`src/rtl/parking_meter_timer.sv`:
```
// Parking-meter countdown core: accumulates button credits, counts down once per
// second, and presents the remaining time as BCD with a blink/blank control.
module parking_meter_timer #(
    parameter int unsigned TICK_CYCLES = 100000000,
    parameter int unsigned INC_U       = 10,
    parameter int unsigned INC_L       = 180,
    parameter int unsigned INC_R       = 200,
    parameter int unsigned INC_D       = 550
) (
    input  logic        clk,
    input  logic        rst,
    input  logic        pulse_btnu,
    input  logic        pulse_btnl,
    input  logic        pulse_btnr,
    input  logic        pulse_btnd,
    input  logic        sw0,
    input  logic        sw1,
    output logic [15:0] bcd,
    output logic        blank,
    output logic        zero
);

    localparam int unsigned PW        = $clog2(TICK_CYCLES);
    localparam logic [13:0] MAX_COUNT = 14'd9999;

    logic [13:0]   count_q, count_d;
    logic [PW-1:0] presc_q, presc_d;
    logic          phase_q, phase_d;

    logic          tick;
    logic          dec;
    logic [14:0]   inc;
    logic [14:0]   sum;
    logic [13:0]   sat;

    always_comb begin
        tick = (presc_q == PW'(TICK_CYCLES - 1));
        dec  = tick && (count_q != '0);
        inc  = (pulse_btnu ? 15'(INC_U) : '0)
             + (pulse_btnl ? 15'(INC_L) : '0)
             + (pulse_btnr ? 15'(INC_R) : '0)
             + (pulse_btnd ? 15'(INC_D) : '0);
        // 15-bit sum so the saturation compare sees the true overflow
        sum  = {1'b0, count_q} + inc;
        sat  = (sum > {1'b0, MAX_COUNT}) ? MAX_COUNT : sum[13:0];

        count_d = count_q;
        presc_d = presc_q;
        phase_d = phase_q;
        if (sw1) begin
            count_d = 14'd185;
            presc_d = '0;
            phase_d = 1'b0;
        end else if (sw0) begin
            count_d = 14'd15;
            presc_d = '0;
            phase_d = 1'b0;
        end else begin
            count_d = sat - {13'b0, dec};
            presc_d = tick ? '0 : presc_q + PW'(1);
            phase_d = phase_q ^ tick;
        end
    end

    always_ff @(posedge clk) begin
        if (rst) begin
            count_q <= '0;
            presc_q <= '0;
            phase_q <= 1'b0;
        end else begin
            count_q <= count_d;
            presc_q <= presc_d;
            phase_q <= phase_d;
        end
    end

    // Shift-and-add-3 conversion; count never exceeds 9999 so four digits suffice
    always_comb begin
        logic [29:0] dd;
        dd = {16'b0, count_q};
        for (int unsigned i = 0; i < 14; i++) begin
            for (int unsigned j = 0; j < 4; j++) begin
                if (dd[14 + 4*j +: 4] >= 4'd5) begin
                    dd[14 + 4*j +: 4] = dd[14 + 4*j +: 4] + 4'd3;
                end
            end
            dd = dd << 1;
        end
        bcd = dd[29:14];
    end

    always_comb begin
        zero  = (count_q == '0);
        blank = 1'b0;
        if (count_q == '0) begin
            blank = (presc_q >= PW'(TICK_CYCLES / 2));
        end else if (count_q <= 14'd199) begin
            blank = phase_q;
        end
    end

endmodule

```
`config.mk`:
```
export PLATFORM = asap7
export DESIGN_NAME = parking_meter_timer
export DESIGN_NICKNAME = d
export VERILOG_FILES = /design/src/rtl/parking_meter_timer.sv
export SDC_FILE = /design/constraint.sdc
export NUM_CORES = 1
export LEC_CHECK = 0
export BUFFER_PORTS_ARGS = -buffer_cell BUFx2_ASAP7_75t_R
export CORE_ASPECT_RATIO = 0.9
export CORE_MARGIN = 1.2
export CORE_UTILIZATION = 50
export CORNER = TC
export DETAILED_ROUTE_END_ITERATION = 8
export PLACE_DENSITY_LB_ADDON = 0.05
export SYNTH_ARGS = -nofsm -noshare
export SYNTH_HDL_FRONTEND = slang
export SYNTH_SLANG_ARGS = --single-unit
```
`constraint.sdc`:
```
# times in ps, capacitances in fF
create_clock -name clk -period 2130 [get_ports clk]
set_input_delay 426 -clock clk [delete_from_list [all_inputs] [get_ports clk]]
set_output_delay 426 -clock clk [all_outputs]
set_load 1 [all_outputs]
```
# After elaboration in Yosys (flattened, before gate mapping)
# Index checks and enable logic that the tools add are counted.
# classes
n_addsub,52
n_mul,0
n_div,0
magnitude_cmp,49
eq_ne,1
n_shift,0
n_mux,55
bitwise,1
n_reduce_logical,6
# op_table
op,n
greater-or-equal comparator 4 x 3 -> 1 bit (second input constant),42
2-to-1 mux 4 bit,36
adder 4 x 2 -> 4 bit (second input constant),33
2-to-1 mux 3 bit,11
2-to-1 mux 8 bit,4
adder 27 x 1 -> 27 bit (second input constant),1
adder 3 x 2 -> 3 bit (second input constant),9
equality test 27 bit (second input constant),1
greater-or-equal comparator 27 x 26 -> 1 bit (second input constant),1
adder 14 x 11 -> 15 bit,1
greater-than comparator 15 x 14 -> 1 bit (second input constant),1
less-or-equal comparator 14 x 8 -> 1 bit (second input constant),1
zero test 14 bit,1
2-to-1 mux 14 bit,1
nonzero test 14 bit,1
subtractor 14 x 1 -> 14 bit,1
adder 10 x 10 -> 11 bit,1
adder 9 x 8 -> 10 bit,1
2-to-1 mux 10 bit,1
adder 1 x 2 -> 3 bit (second input constant),3
adder 4 x 8 -> 9 bit,1
greater-or-equal comparator 1 x 3 -> 1 bit (second input constant),3
OR reduction 4 bit,1
adder 1 x 2 -> 3 bit (both inputs constant),1
6 further kinds,7
# word_totals
regBits,42
latchBits,0
mem_bits_rw,0
romBits,0
out_inout_bits,18
wordCells,169
memories,0

# Logic depth before layout (Yosys ltp)
# Gate-level depths: netlist of the first run.
# logic_depth
word_depth,26
mapped_depth,25

# Least setup slack after synthesis of the first run
# No wires, ideal clock.
# synth_timing
path_type,input port to flip-flop
startpoint,in pulse_btnd
endpoint,reg count_q[7]
t_arrival_ps,1112.4
t_required_ps,2108.8
path_slack_ps,996.4
path_stages,23
path_buffers,0
path_cell_list,INVx1 > FAx1 > NAND2x1 > FAx1 > FAx1 > INVx1 > FAx1 > FAx1 > INVx1 > FAx1 > FAx1 > FAx1 > INVx1 > OR4x1 > AOI22x1 > AO21x1 > OR5x1 > NOR2x1 > AND2x2 > AND3x1 > OR3x1 > AO21x1 > AOI21x1
# synth_via
elab_chain_len,8
# synth_rtl
element,line,rtl
from (decl),15,"input logic pulse_btnd,"
2-to-1 mux 10 bit *,42,+ (pulse_btnd ? 15'(INC_D) : '0);
adder 10 x 10 -> 11 bit *,42,
adder 14 x 11 -> 15 bit *,44,"sum = {1'b0, count_q} + inc;"
greater-than comparator 15 x 14 -> 1 bit,45,"sat = (sum > {1'b0, MAX_COUNT}) ? MAX_COUNT : sum[13:0];"
2-to-1 mux 14 bit *,45,
subtractor 14 x 1 -> 14 bit *,59,"count_d = sat - {13'b0, dec};"
2-to-1 mux 8 bit *,54,end else if (sw0) begin
2-to-1 mux 8 bit *,50,if (sw1) begin
to (signal assigned),71,count_q <= count_d;
to (decl),26,"logic [13:0] count_q, count_d;"
# Mark *: on every way between the ends. The rest lies on a longest branch, timed or not.
# A chain may end at the register's enable or synchronous reset.

# Worst setup path in the final report of the first run
# layout_timing
startpoint,reg count_q[10]
endpoint,out bcd[7]
# layout_via
elab_chain_len,20
word_cells_on_any_way,54
cone_classes,18 x add/sub; 18 x order compare; 18 x mux
# layout_rtl
element,line,rtl
adder 4 x 2 -> 4 bit or greater-or-equal comparator 4 x 3 -> 1 bit (tied branches),"84, 83",
2-to-1 mux 4 bit *,83,if (dd[14 + 4*j +: 4] >= 4'd5) begin
adder 4 x 2 -> 4 bit or greater-or-equal comparator 4 x 3 -> 1 bit (tied branches),"84, 83",
2-to-1 mux 4 bit,83,
adder 4 x 2 -> 4 bit or greater-or-equal comparator 4 x 3 -> 1 bit (tied branches),"84, 83",
2-to-1 mux 4 bit,83,
greater-or-equal comparator 4 x 3 -> 1 bit or adder 4 x 2 -> 4 bit (tied branches),"83, 84",
2-to-1 mux 4 bit,83,
[... 4 more ...],-,
adder 4 x 2 -> 4 bit or greater-or-equal comparator 4 x 3 -> 1 bit (tied branches),"84, 83",
2-to-1 mux 4 bit,83,
adder 4 x 2 -> 4 bit or greater-or-equal comparator 4 x 3 -> 1 bit (tied branches),"84, 83",
2-to-1 mux 4 bit,83,
adder 4 x 2 -> 4 bit or greater-or-equal comparator 4 x 3 -> 1 bit (tied branches),"84, 83",
2-to-1 mux 4 bit,83,
adder 4 x 2 -> 4 bit or greater-or-equal comparator 4 x 3 -> 1 bit (tied branches),"84, 83",
2-to-1 mux 4 bit *,83,
to (decl),18,"output logic [15:0] bcd,"
# Marked as above.

==> results of run 1 <==
## through the flow
stage / setup slack (ps) / power [mW]
after floorplan: 996 / 0.0866
after global placement: 899 / 0.0931
after detailed placement: 887 / 0.0938
after CTS: 819 / 0.112
after global routing: 777 / 0.116
final: 813 / 0.111
## worst max-delay path, delay by kind of cell (launching register included)
kind | cells | cell delay (ps)
XOR/XNOR | 1 | 54
flip-flops | 1 | 129
buffers and inverters | 2 | 110
AO/OA/AOI/OAI | 8 | 324
adder cells (fa/ha/maj) | 1 | 35
AND/OR/NAND/NOR | 4 | 174
## routing by layer
layer	track usage, %	wire length (um)	vias to the layer above
M7	0	0	-
M2	20.6	639	3219
M6	0	0	0
M5	0.967	12	0
M1	-	-	2371
M3	15.5	683	318
M4	1.46	117	13
## worst paths after layout
check / slack (ps) / to / cells past startpoint
setup / recovery: 813 / bcd[7] / 16
hold / removal: 65 / presc_q[6]$_SDFF_PP0_ / 2
setup reg to reg: 1252 / count_q[7]$_SDFF_PP0_ / 24
hold reg to reg: 65 / presc_q[6]$_SDFF_PP0_ / 2
## report_power, final
group          leakage (nW)  total (mW)  switching [mW]  internal, mW
Combinational          63.6      0.0669          0.0337        0.0331
Clock                  1.57      0.0185         0.00894       0.00956
Sequential             9.26      0.0257         0.00179        0.0239
Total                  74.5       0.111          0.0445        0.0665
## area by class of cell
type                       instances  area, um^2
fill                             844        71.8
timing repair buffer              25        1.82
inverter                          45        2.01
multi-input combinational        539        60.0
clock inverter                     2       0.423
clock buffer                       6       0.948
sequential                        42        12.2
tap                               86        2.51
## logic make-up after synthesis
logic type	Yosys count	share of synthesized area, %
DFF	42	15.8
and+or+nand+nor	306	36.9
AOI/OAI and AO/OA	180	29.0
adders and majority gates	19	4.34
buffers and inverters	83	6.99
xor gates and xnor gates	34	7.02
## cell usage after synthesis (18+ instances only)
| master | n | area share, % |
|---|---|---|
| OR3x1 | 40 | 4.5 |
| AND4x1 | 20 | 2.6 |
| AO21x1 | 36 | 4.1 |
| NOR2x1 | 29 | 3.3 |
| AND2x2 | 52 | 5.9 |
| DFFHQNx1 | 42 | 16 |
| BUFx2 | 22 | 2.1 |
| NAND2x1 | 48 | 5.4 |
| OR2x2 | 18 | 2.0 |
| INVx1 | 42 | 2.4 |
| XNOR2x2 | 27 | 5.6 |
| AND3x1 | 60 | 6.8 |
| OA21x2 | 35 | 4.6 |
## sequential cells by signal (all words and copies together), names as in the netlist
register  flops
phase_q       1
count_q      14
presc_q      27
==> results by group, run 1 <==
Clock tree
  – Root Buffer: BUFx4
  – Max clock buf depth: 2
  – Post-cts sizing count: 0
  – Worst-path clk slew: 28 ps
  – Setup Fix Bufs, Post-CTS: 0
  – Worst-skew pair later-pin latency: between 50 and 60 ps
  – H-tree levels: 2
  – Cts hold-fix bufs: 0
  – CTS Sinks: 42
  – CTS tree: done
  – Num CTS Buffers: 5

Final layout
  – Synth-to-Final Area Change: 2.95%
  – Final Instance Area: around 80 um^2
  – Share of post-route cells with drive strength above 1: 33.4%
  – Cell Count, Final, Fillers Out: roughly 750
  – Commonest cells after routing, fill and taps aside: AND3x1, AND2x2, NAND2x1
  – Most common cell after layout, fill and taps aside: AND3x1
  – Util after Layout: 52.7%
  – ANT cells: 0
  – Nets: between 600 and 700

Die
  – Core box area: about 150 um^2
  – DIE WIDTH: ~16 um
  – Site row count: 43
  – I/O pin count: 26
  – Die Span Y: 14.2 um
  – Initial core utilization: 51.2%
  – Die area: 221 um^2

Global route
  – Gr ovfl total: 0
  – Vias in the first global route: 5,291
  – Largest net degree at the start of global routing: 28
  – First-pass GRT wire length: around 2400 um
  – Total GRT Usage: under 10%

Place
  – Hpwl dp: 1130 um
  – Dpl cells: 737
  – Port Buffers: 25
  – Placed Area: 78.6 um^2
  – Placer Congestion: about 0.56

Critical path
  – Worst path slowest cell: DFFHQNx1
  – Setup crit start kind: flop
  – Crit-path cells: INVx1 > OR3x1 > OA211x2 > AO21x1 > AOI22x1 > AOI211x1 > AND2x2 > AO32x1 > OR3x2 > OA21x2 > MAJx2 > AOI221x1 > XNOR2x2 > OR3x1 > OA21x2 > BUFx2
  – Reg2reg start: count_q[2]$_SDFF_PP0_
  – Worst Path Class, Setup: flop to output port
  – Crit path largest cell delay: 129 ps
  – Crit end category: output port
  – CP arrival: 891 ps
  – Worst Path Max Fanout: 22
  – Crit path required time: 1704 ps
  – Crit path launch: count_q[10]$_SDFF_PP0_

Routing
  – Iter 0 DRT Violations: around 170
  – Routed Antenna Nets: 0
  – Pre-antenna DRT Iters: 4
  – Vias/cell: approximately 7.9
  – Routed WL: around 1500 um
  – Via count: slightly below 6,000
  – DR WL/cell: approximately 2 um
  – Drc violations: 0

STA
  – Endpoints failing setup: 0
  – Worst hold slack: roughly 65 ps
  – Setup TNS: 0 ps
  – Max-slew violations: 0
  – Tcrit/Tclk final: about 62%
  – Final hold violation count: 0
  – Fmax: 0.759 GHz
  – Tmin final: approximately 1300 ps
  – RSZ-0062 raised after global routing: false
  – Worst-Margin Slew: between 200 and 250 ps
  – Headroom to the max-slew limit: roughly a third
  – Worst Skew: 4.54 ps

Synthesis
  – Distinct cells, synth: 46
  – Cell count after synthesis: between 600 and 700
  – Main synth FF type: DFFHQNx1
  – FF+latch count, synth: 42
  – Synthesized cell area: 77.6 um^2
  – Post-synthesis area per instance: between 0.1 and 0.15 um^2
  – YS warnings: 1
  – Synth Net Count: about 680
  – Post-synth ARST share: 0%
  – Post-synthesis sequential area ratio: around 16%

Run status
  – Run status: finished, final reports clean

Run
  – Max Cap Viol: 0

Pwr
  – Power density cells: between 1000 and 1500 nW/um^2
  – VDD IR max: around 0.46 mV
  – Lkg Pwr: approximately 74 nW

Hold path
  – HP Class: flop to flop
  – Hold Path Origin: presc_q[6]$_SDFF_PP0_
(Power assumes the default switching activity.)
==> run 2, diff against run 1 <==
clock period = 1250 ps   (was 2130 ps; I/O delays follow)
==> results by group, run 2 (synthesis results as in run 1) <==
Run
  – Max Cap Viol: 0 (unchanged)

Critical path
  – Crit end category: output port
  – Worst Path Max Fanout: 21 (-4.5%)
  – Setup crit start kind: flop
  – CP delay by family, top: compound AO/OA/AOI/OAI gates
  – Crit-path cells: INVx1 > NAND2x1 > OAI21x1 > AO21x1 > AOI22x1 > AOI211x1 > NAND3x1 > AO21x1 > AO22x1 > OR3x1 > AO211x2 > OR4x1 > NOR2x1 > OA21x2 > AO211x2 > BUFx2
  – Crit path largest cell delay: 123 ps (-6 ps)
  – Critical path buffer and inverter count: 2 (unchanged)
  – Worst path slowest cell: DFFHQNx1
  – Worst Path Class, Setup: flop to output port
  – CP arrival: 863 ps (-28 ps)
  – Crit path required time: 1000 ps (-704 ps)

Final layout
  – Largest regs: presc_q (27), count_q (14), phase_q (1)
  – Share of post-route cells with drive strength above 1: 33.6% (+0.20 points)
  – Largest register FFs: 27 (unchanged)
  – Util after Layout: 52.7% (about the same)
  – Most common cell after layout, fill and taps aside: AND3x1
  – Commonest cells after routing, fill and taps aside: AND3x1, AND2x2, NAND2x1
  – Nets: 680 (+0.29%)
  – Biggest register: presc_q
  – ANT cells: 0 (unchanged)
  – Synth-to-Final Area Change: 2.91% (about the same)

Place
  – Hpwl dp: 1140 um (+0.74%)
  – Placer Congestion: 0.555 (-1.0%)
  – Port Buffers: 25 (unchanged)

Routing
  – Via count: 5,988 (+1.1%)
  – Routed Antenna Nets: 0 (unchanged)
  – Iter 0 DRT Violations: 248 (+45%)
  – Pre-antenna DRT Iters: 3 (-1)
  – DR WL/cell: 1.95 um (-0.20%)
  – Routed WL: 1450 um (about the same)
  – Drc violations: 0 (unchanged)
  – Vias/cell: 8.02 (+0.86%)

STA
  – Headroom to the max-slew limit: 38.5% (+4.1 points)
  – RSZ-0062 raised after global routing: false
  – Setup TNS: 0 ps (unchanged)
  – Worst Skew: 5.11 ps (+0.570 ps)
  – Tmin final: 1113 ps
  – Fmax: 0.899 GHz
  – Final hold violation count: 0 (unchanged)
  – Max-slew violations: 0 (unchanged)
  – Worst hold slack: 65.6 ps (+0.609 ps)
  – Worst-Margin Slew: 197 ps (-13.3 ps)
  – Tcrit/Tclk final: between 80% and 90%
  – Endpoints failing setup: 0 (unchanged)

Pwr
  – Lkg Pwr: 74.9 nW (+0.59%)
  – VDD IR max: 1.21 mV (+160%)
  – Tot Pwr: 189 uW (+70%)
  – Power density cells: 2370 nW/um^2 (+71%)

Die
  – I/O pin count: 26 (unchanged)
  – DIE WIDTH: 15.5 um (unchanged)
  – Core box area: 152 um^2 (unchanged)
  – Site row count: 43 (unchanged)
  – Die Span Y: 14.2 um (unchanged)
  – Die area: 221 um^2 (unchanged)
  – Initial core utilization: 51.2% (unchanged)

Clock tree
  – CTS Sinks: 42 (unchanged)
  – Num CTS Buffers: 5 (unchanged)
  – Worst-path clk slew: 29 ps (about the same)
  – Max clock buf depth: 2 (unchanged)
  – H-tree levels: 2 (unchanged)
  – Cts hold-fix bufs: 0 (unchanged)
  – Worst-skew pair later-pin latency: 59 ps (about the same)
  – Setup Fix Bufs, Post-CTS: 0 (unchanged)
  – Post-cts sizing count: 0 (unchanged)
  – CTS tree: done
  – Root Buffer: BUFx4

Global route
  – Largest net degree at the start of global routing: 24 (-14%)
  – Total GRT Usage: 7.89% (-0.082 points)
  – First-pass GRT wire length: 2400 um (-0.70%)
  – Vias in the first global route: 5,249 (-0.79%)
  – Gr ovfl total: 0 (unchanged)

Hold path
  – HP Class: flop to flop

Run status
  – Run status: finished, final reports clean
[run 2: cell types whose count changed in the layout (fill, tap and decap cells not counted)]
| cell | change |
|---|---|
| INVx3 | -1 |
| CKINVDCx6p67 | -1 |
| INVx6 | +1 |
| BUFx3 | +2 |
| INVx5 | +1 |
[run 2: report_power, final]
group / internal [mW] / total [mW] / switching, mW
Clock: 0.0163 / 0.0317 / 0.0154
Sequential: 0.0406 / 0.0435 / 0.00289
Combinational: 0.0564 / 0.114 / 0.0576
[run 2: area by class of cell]
type                       instances  area [um^2]
clock buffer                       6        0.948
clock inverter                     2        0.219
fill                             823         71.8
inverter                          45         2.01
multi-input combinational        539         60.0
sequential                        42         12.2
tap                               86         2.51
timing repair buffer              27         2.00
[run 2: worst min-delay path, cell delays in order, from the launching register on]
cell and delay [ps]:
DFFHQNx1 57, NAND2x1 10, AND3x1 16
[run 2: through the flow]
step	setup WS, ps	area [um^2]	instances
global placement	219	78.7	739
CTS	141	79.9	747
detailed placement	209	78.7	739
finish	137	79.9	747
global route	100	79.9	747
floorplan	292	77.6	664
[run 2: worst paths after layout]
path	from	endpoint	slack [ps]	cells after the start
worst max-delay path	count_q[11]$_SDFF_PP0_	bcd[9]	137	16
worst min-delay path	presc_q[4]$_SDFF_PP0_	presc_q[4]$_SDFF_PP0_	66	2
worst max register to register	count_q[2]$_SDFF_PP0_	count_q[7]$_SDFF_PP0_	377	24
worst min register to register	presc_q[4]$_SDFF_PP0_	presc_q[4]$_SDFF_PP0_	66	2
[run 2: routing by layer]
layer  global-route usage [%]  vias up  wire length [um]
M1                          -     2375                 -
M2                       20.2     3252               630
M3                       15.4      344               685
M4                       1.62       17               125
M5                      0.910        0                12
M6                          0        0                 0
M7                          0        -                 0
==> run 3, diff against run 2 <==
ABC_AREA = 1   (was not set)
==> results by group, run 3 <==
Run status
  – Run status: finished, final reports clean

Critical path
  – Reg2reg start: count_q[2]$_SDFF_PP0_
  – Crit end category: output port
  – CP arrival: 952 ps (+89 ps)
  – CP delay by family, top: compound AO/OA/AOI/OAI gates
  – Crit path largest cell delay: 78 ps (-45 ps)
  – Top cell by count, worst path: OAI21x1
  – Worst R2R End: count_q[12]$_SDFF_PP0_
  – Worst Path Max Fanout: 6 (-71%)
  – Worst Path Class, Setup: flop to output port
  – Worst path slowest cell: DFFHQNx2
  – R2R Setup Slk: 299 ps (-78 ps)
  – Reg2Reg Depth: 24 (unchanged)
  – Critical path buffer and inverter count: 4 (+2)
  – Setup crit start kind: flop
  – Crit path required time: 1000 ps (about the same)

Die
  – Initial core utilization: 51.6% (+0.39 points)
  – Die area: 198 um^2 (-11%)
  – I/O pin count: 26 (unchanged)
  – Core box area: 132 um^2 (-13%)
  – DIE WIDTH: 14.7 um (-5.5%)
  – Site row count: 40 (-7.0%)
  – Die Span Y: 13.5 um (-5.4%)

Clock tree
  – Num CTS Buffers: 5 (unchanged)
  – Worst-path clk slew: 26 ps (-3 ps)
  – Worst-skew pair later-pin latency: 58 ps (about the same)
  – CTS Sinks: 42 (unchanged)
  – Root Buffer: BUFx4
  – CTS tree: done
  – H-tree levels: 2 (unchanged)
  – Max clock buf depth: 2 (unchanged)
  – Cts hold-fix bufs: 0 (unchanged)

Hold path
  – Hold Path Origin: presc_q[6]$_SDFF_PP0_
  – Hold Path Sink: presc_q[6]$_SDFF_PP0_
  – HP Class: flop to flop
  – Worst Hold Depth: 2 (unchanged)

Final layout
  – Util after Layout: 56.0% (+3.3 points)
  – Largest regs: presc_q (27), count_q (14), phase_q (1)
  – Largest register FFs: 27 (unchanged)
  – Final Instance Area: 73.8 um^2 (-7.6%)
  – ANT cells: 0 (unchanged)
  – Commonest cells after routing, fill and taps aside: INVx1, NAND2x1, NOR2x1
  – # fillers: 772 (-6.2%)
  – Most common cell after layout, fill and taps aside: INVx1
  – Nets: 677 (-0.44%)
  – Biggest register: presc_q
  – Cell Count, Final, Fillers Out: 738 (-1.2%)
  – Synth-to-Final Area Change: 8.58%
  – Share of post-route cells with drive strength above 1: 23.6% (-10 points)

Synthesis
  – Commonest cells post-synth: INVx1, NAND2x1, NOR2x1
  – Yosys top cell area share: 18.0% (+2.2 points)
  – Post-synthesis sequential area ratio: 18.0% (+2.2 points)
  – Count leader, synth: INVx1
  – Synth top area cells: DFFHQNx1, NAND2x1, XOR2x2
  – Main synth FF type: DFFHQNx1
  – Synth Net Count: 641 (-6.3%)
  – Cell count after synthesis: 621 (-6.5%)
  – Post-synth ARST share: 0% (unchanged)
  – Post-synthesis area per instance: 0.109 um^2 (-6.4%)
  – YS warnings: 1 (unchanged)
  – Distinct cells, synth: 35 (-24%)
  – Cell taking the most area after synthesis: DFFHQNx1
  – Synthesized cell area: 68.0 um^2 (-12%)
  – FF+latch count, synth: 42 (unchanged)

STA
  – Setup TNS: 0 ps (unchanged)
  – Tmin final: 1202 ps (+89.4 ps)
  – Setup slack after layout: 47.9 ps (-89.4 ps)
  – Worst Skew: 3.96 ps (-1.15 ps)
  – Headroom to the max-slew limit: 58.0% (+19 points)
  – Tcrit/Tclk final: 96.2% (+7.2 points)
  – Worst-Margin Slew: 134 ps (-62.3 ps)
  – Fmax: 0.832 GHz (-7.4%)
  – Max-slew violations: 0 (unchanged)
  – RSZ-0062 raised after global routing: true
  – Final hold violation count: 0 (unchanged)
  – Worst hold slack: 63.6 ps (-2.05 ps)
  – Endpoints failing setup: 0 (unchanged)

Routing
  – Via count: 4,864 (-19%)
  – Routed Antenna Nets: 0 (unchanged)
  – Iter 0 DRT Violations: 72 (-71%)
  – Vias/cell: 6.59 (-18%)
  – DR WL/cell: 1.54 um (-21%)
  – Drc violations: 0 (unchanged)
  – Pre-antenna DRT Iters: 2 (-1)
  – Routed WL: 1140 um (-22%)

Global route
  – Vias in the first global route: 4,463 (-15%)
  – Gr ovfl total: 0 (unchanged)
  – First-pass GRT wire length: 1940 um (-19%)
  – Largest net degree at the start of global routing: 20 (-17%)
  – Total GRT Usage: 7.20% (-0.70 points)

Place
  – Dpl cells: 718 (-2.8%)
  – Port Buffers: 25 (unchanged)
  – Hpwl dp: 971 um (-15%)
  – Placer Congestion: 0.563 (+1.3%)
  – Placed Area: 71.4 um^2 (-9.3%)
  – Pre-CTS setup slack: 47.2 ps (-162 ps)

Pwr
  – Lkg Pwr: 62.6 nW (-16%)
  – Tot Pwr: 375 uW (+98%)
  – Power density cells: 5080 nW/um^2 (+110%)
  – VDD IR max: 2.64 mV (+120%)

Run
  – Max Cap Viol: 0 (unchanged)
[run 3: changes by cell type in the layout (fill, tap and decap cells not counted), sizes merged, moves of 23 or more]
cell and delta:
XOR2 +27, XNOR2 -25, NOR2 +23, NAND2 +45, AND2 -32, INV +71, OR3 -28
[run 3: area by class of cell]
type	instances	area [um^2]	area share, %
Inverter	117	5.28	7.15
Clock buffer	7	1.06	1.44
Sequential cell	42	12.3	16.7
Tap cell	80	2.33	3.16
Multi-Input combinational cell	452	49.6	67.2
Clock inverter	1	0.117	0.158
Timing Repair Buffer	39	3.11	4.21
[run 3: where the power goes]
part / leakage [nW] / internal, mW / switching, mW / total [mW]
clock network: 1.60 / 0.0172 / 0.0146 / 0.0319
logic: 51.6 / 0.136 / 0.164 / 0.300
registers: 9.42 / 0.0407 / 0.00219 / 0.0429
total: 62.6 / 0.194 / 0.181 / 0.375
[run 3: what timing repair did]
item | CTS | global route
setup buffers | 2 | 10
pin swaps | 1 | 6
gates cloned | 0 | 0
setup endpoints to repair | 7 | 13
gates resized for setup | 2 | 2
[run 3: how the worst max path moves through the flow]
| stage | startpoint | endpoint | slack (ps) | cells after the start |
|---|---|---|---|---|
| floorplan | count_q[11]$_SDFF_PP0_ | bcd[1] | 119 | 32 |
| global placement | count_q[13]$_SDFF_PP0_ | bcd[1] | 58 | 31 |
| detailed placement | count_q[13]$_SDFF_PP0_ | bcd[1] | 47 | 31 |
| CTS | count_q[10]$_SDFF_PP0_ | bcd[1] | 3 | 32 |
| global route | count_q[13]$_SDFF_PP0_ | bcd[1] | -2 | 35 |
| finish | count_q[12]$_SDFF_PP0_ | bcd[9] | 48 | 31 |
[run 3: cell families (layout without fill, tap and decap cells)]
group	count (synthesis)	after routing	synth area share (%)
AO/OA/AOI/OAI	145	145	23.7
flip-flops	42	42	18.0
XOR/XNOR	36	36	8.54
adder cells (fa/ha/maj)	13	13	3.80
buffers and inverters	127	164	9.01
AND/OR/NAND/NOR	258	258	36.9
[run 3: layer usage]
layer	global-route usage [%]	wire length (um)
M6	0	0
M7	0	0
M4	1.48	62
M5	1.16	19
M2	18.0	514
M3	14.3	539
[run 3: worst register-to-register path, stage by stage (launching register included)]
cell      delay (ps)
DFFHQNx1          77
INVx1             52
FAx1              74
INVx1             20
NAND2x1           20
FAx1              27
FAx1              30
INVx1             19
FAx1              31
FAx1              27
INVx1             19
FAx1              25
FAx1              43
FAx1             103
AND4x1            36
OR4x1             36
AND2x2            36
INVx1             39
AND5x1            50
AND3x1            30
OA211x2           36
NAND2x1           15
OR4x1             45
OR3x1             35
AOI21x1           13
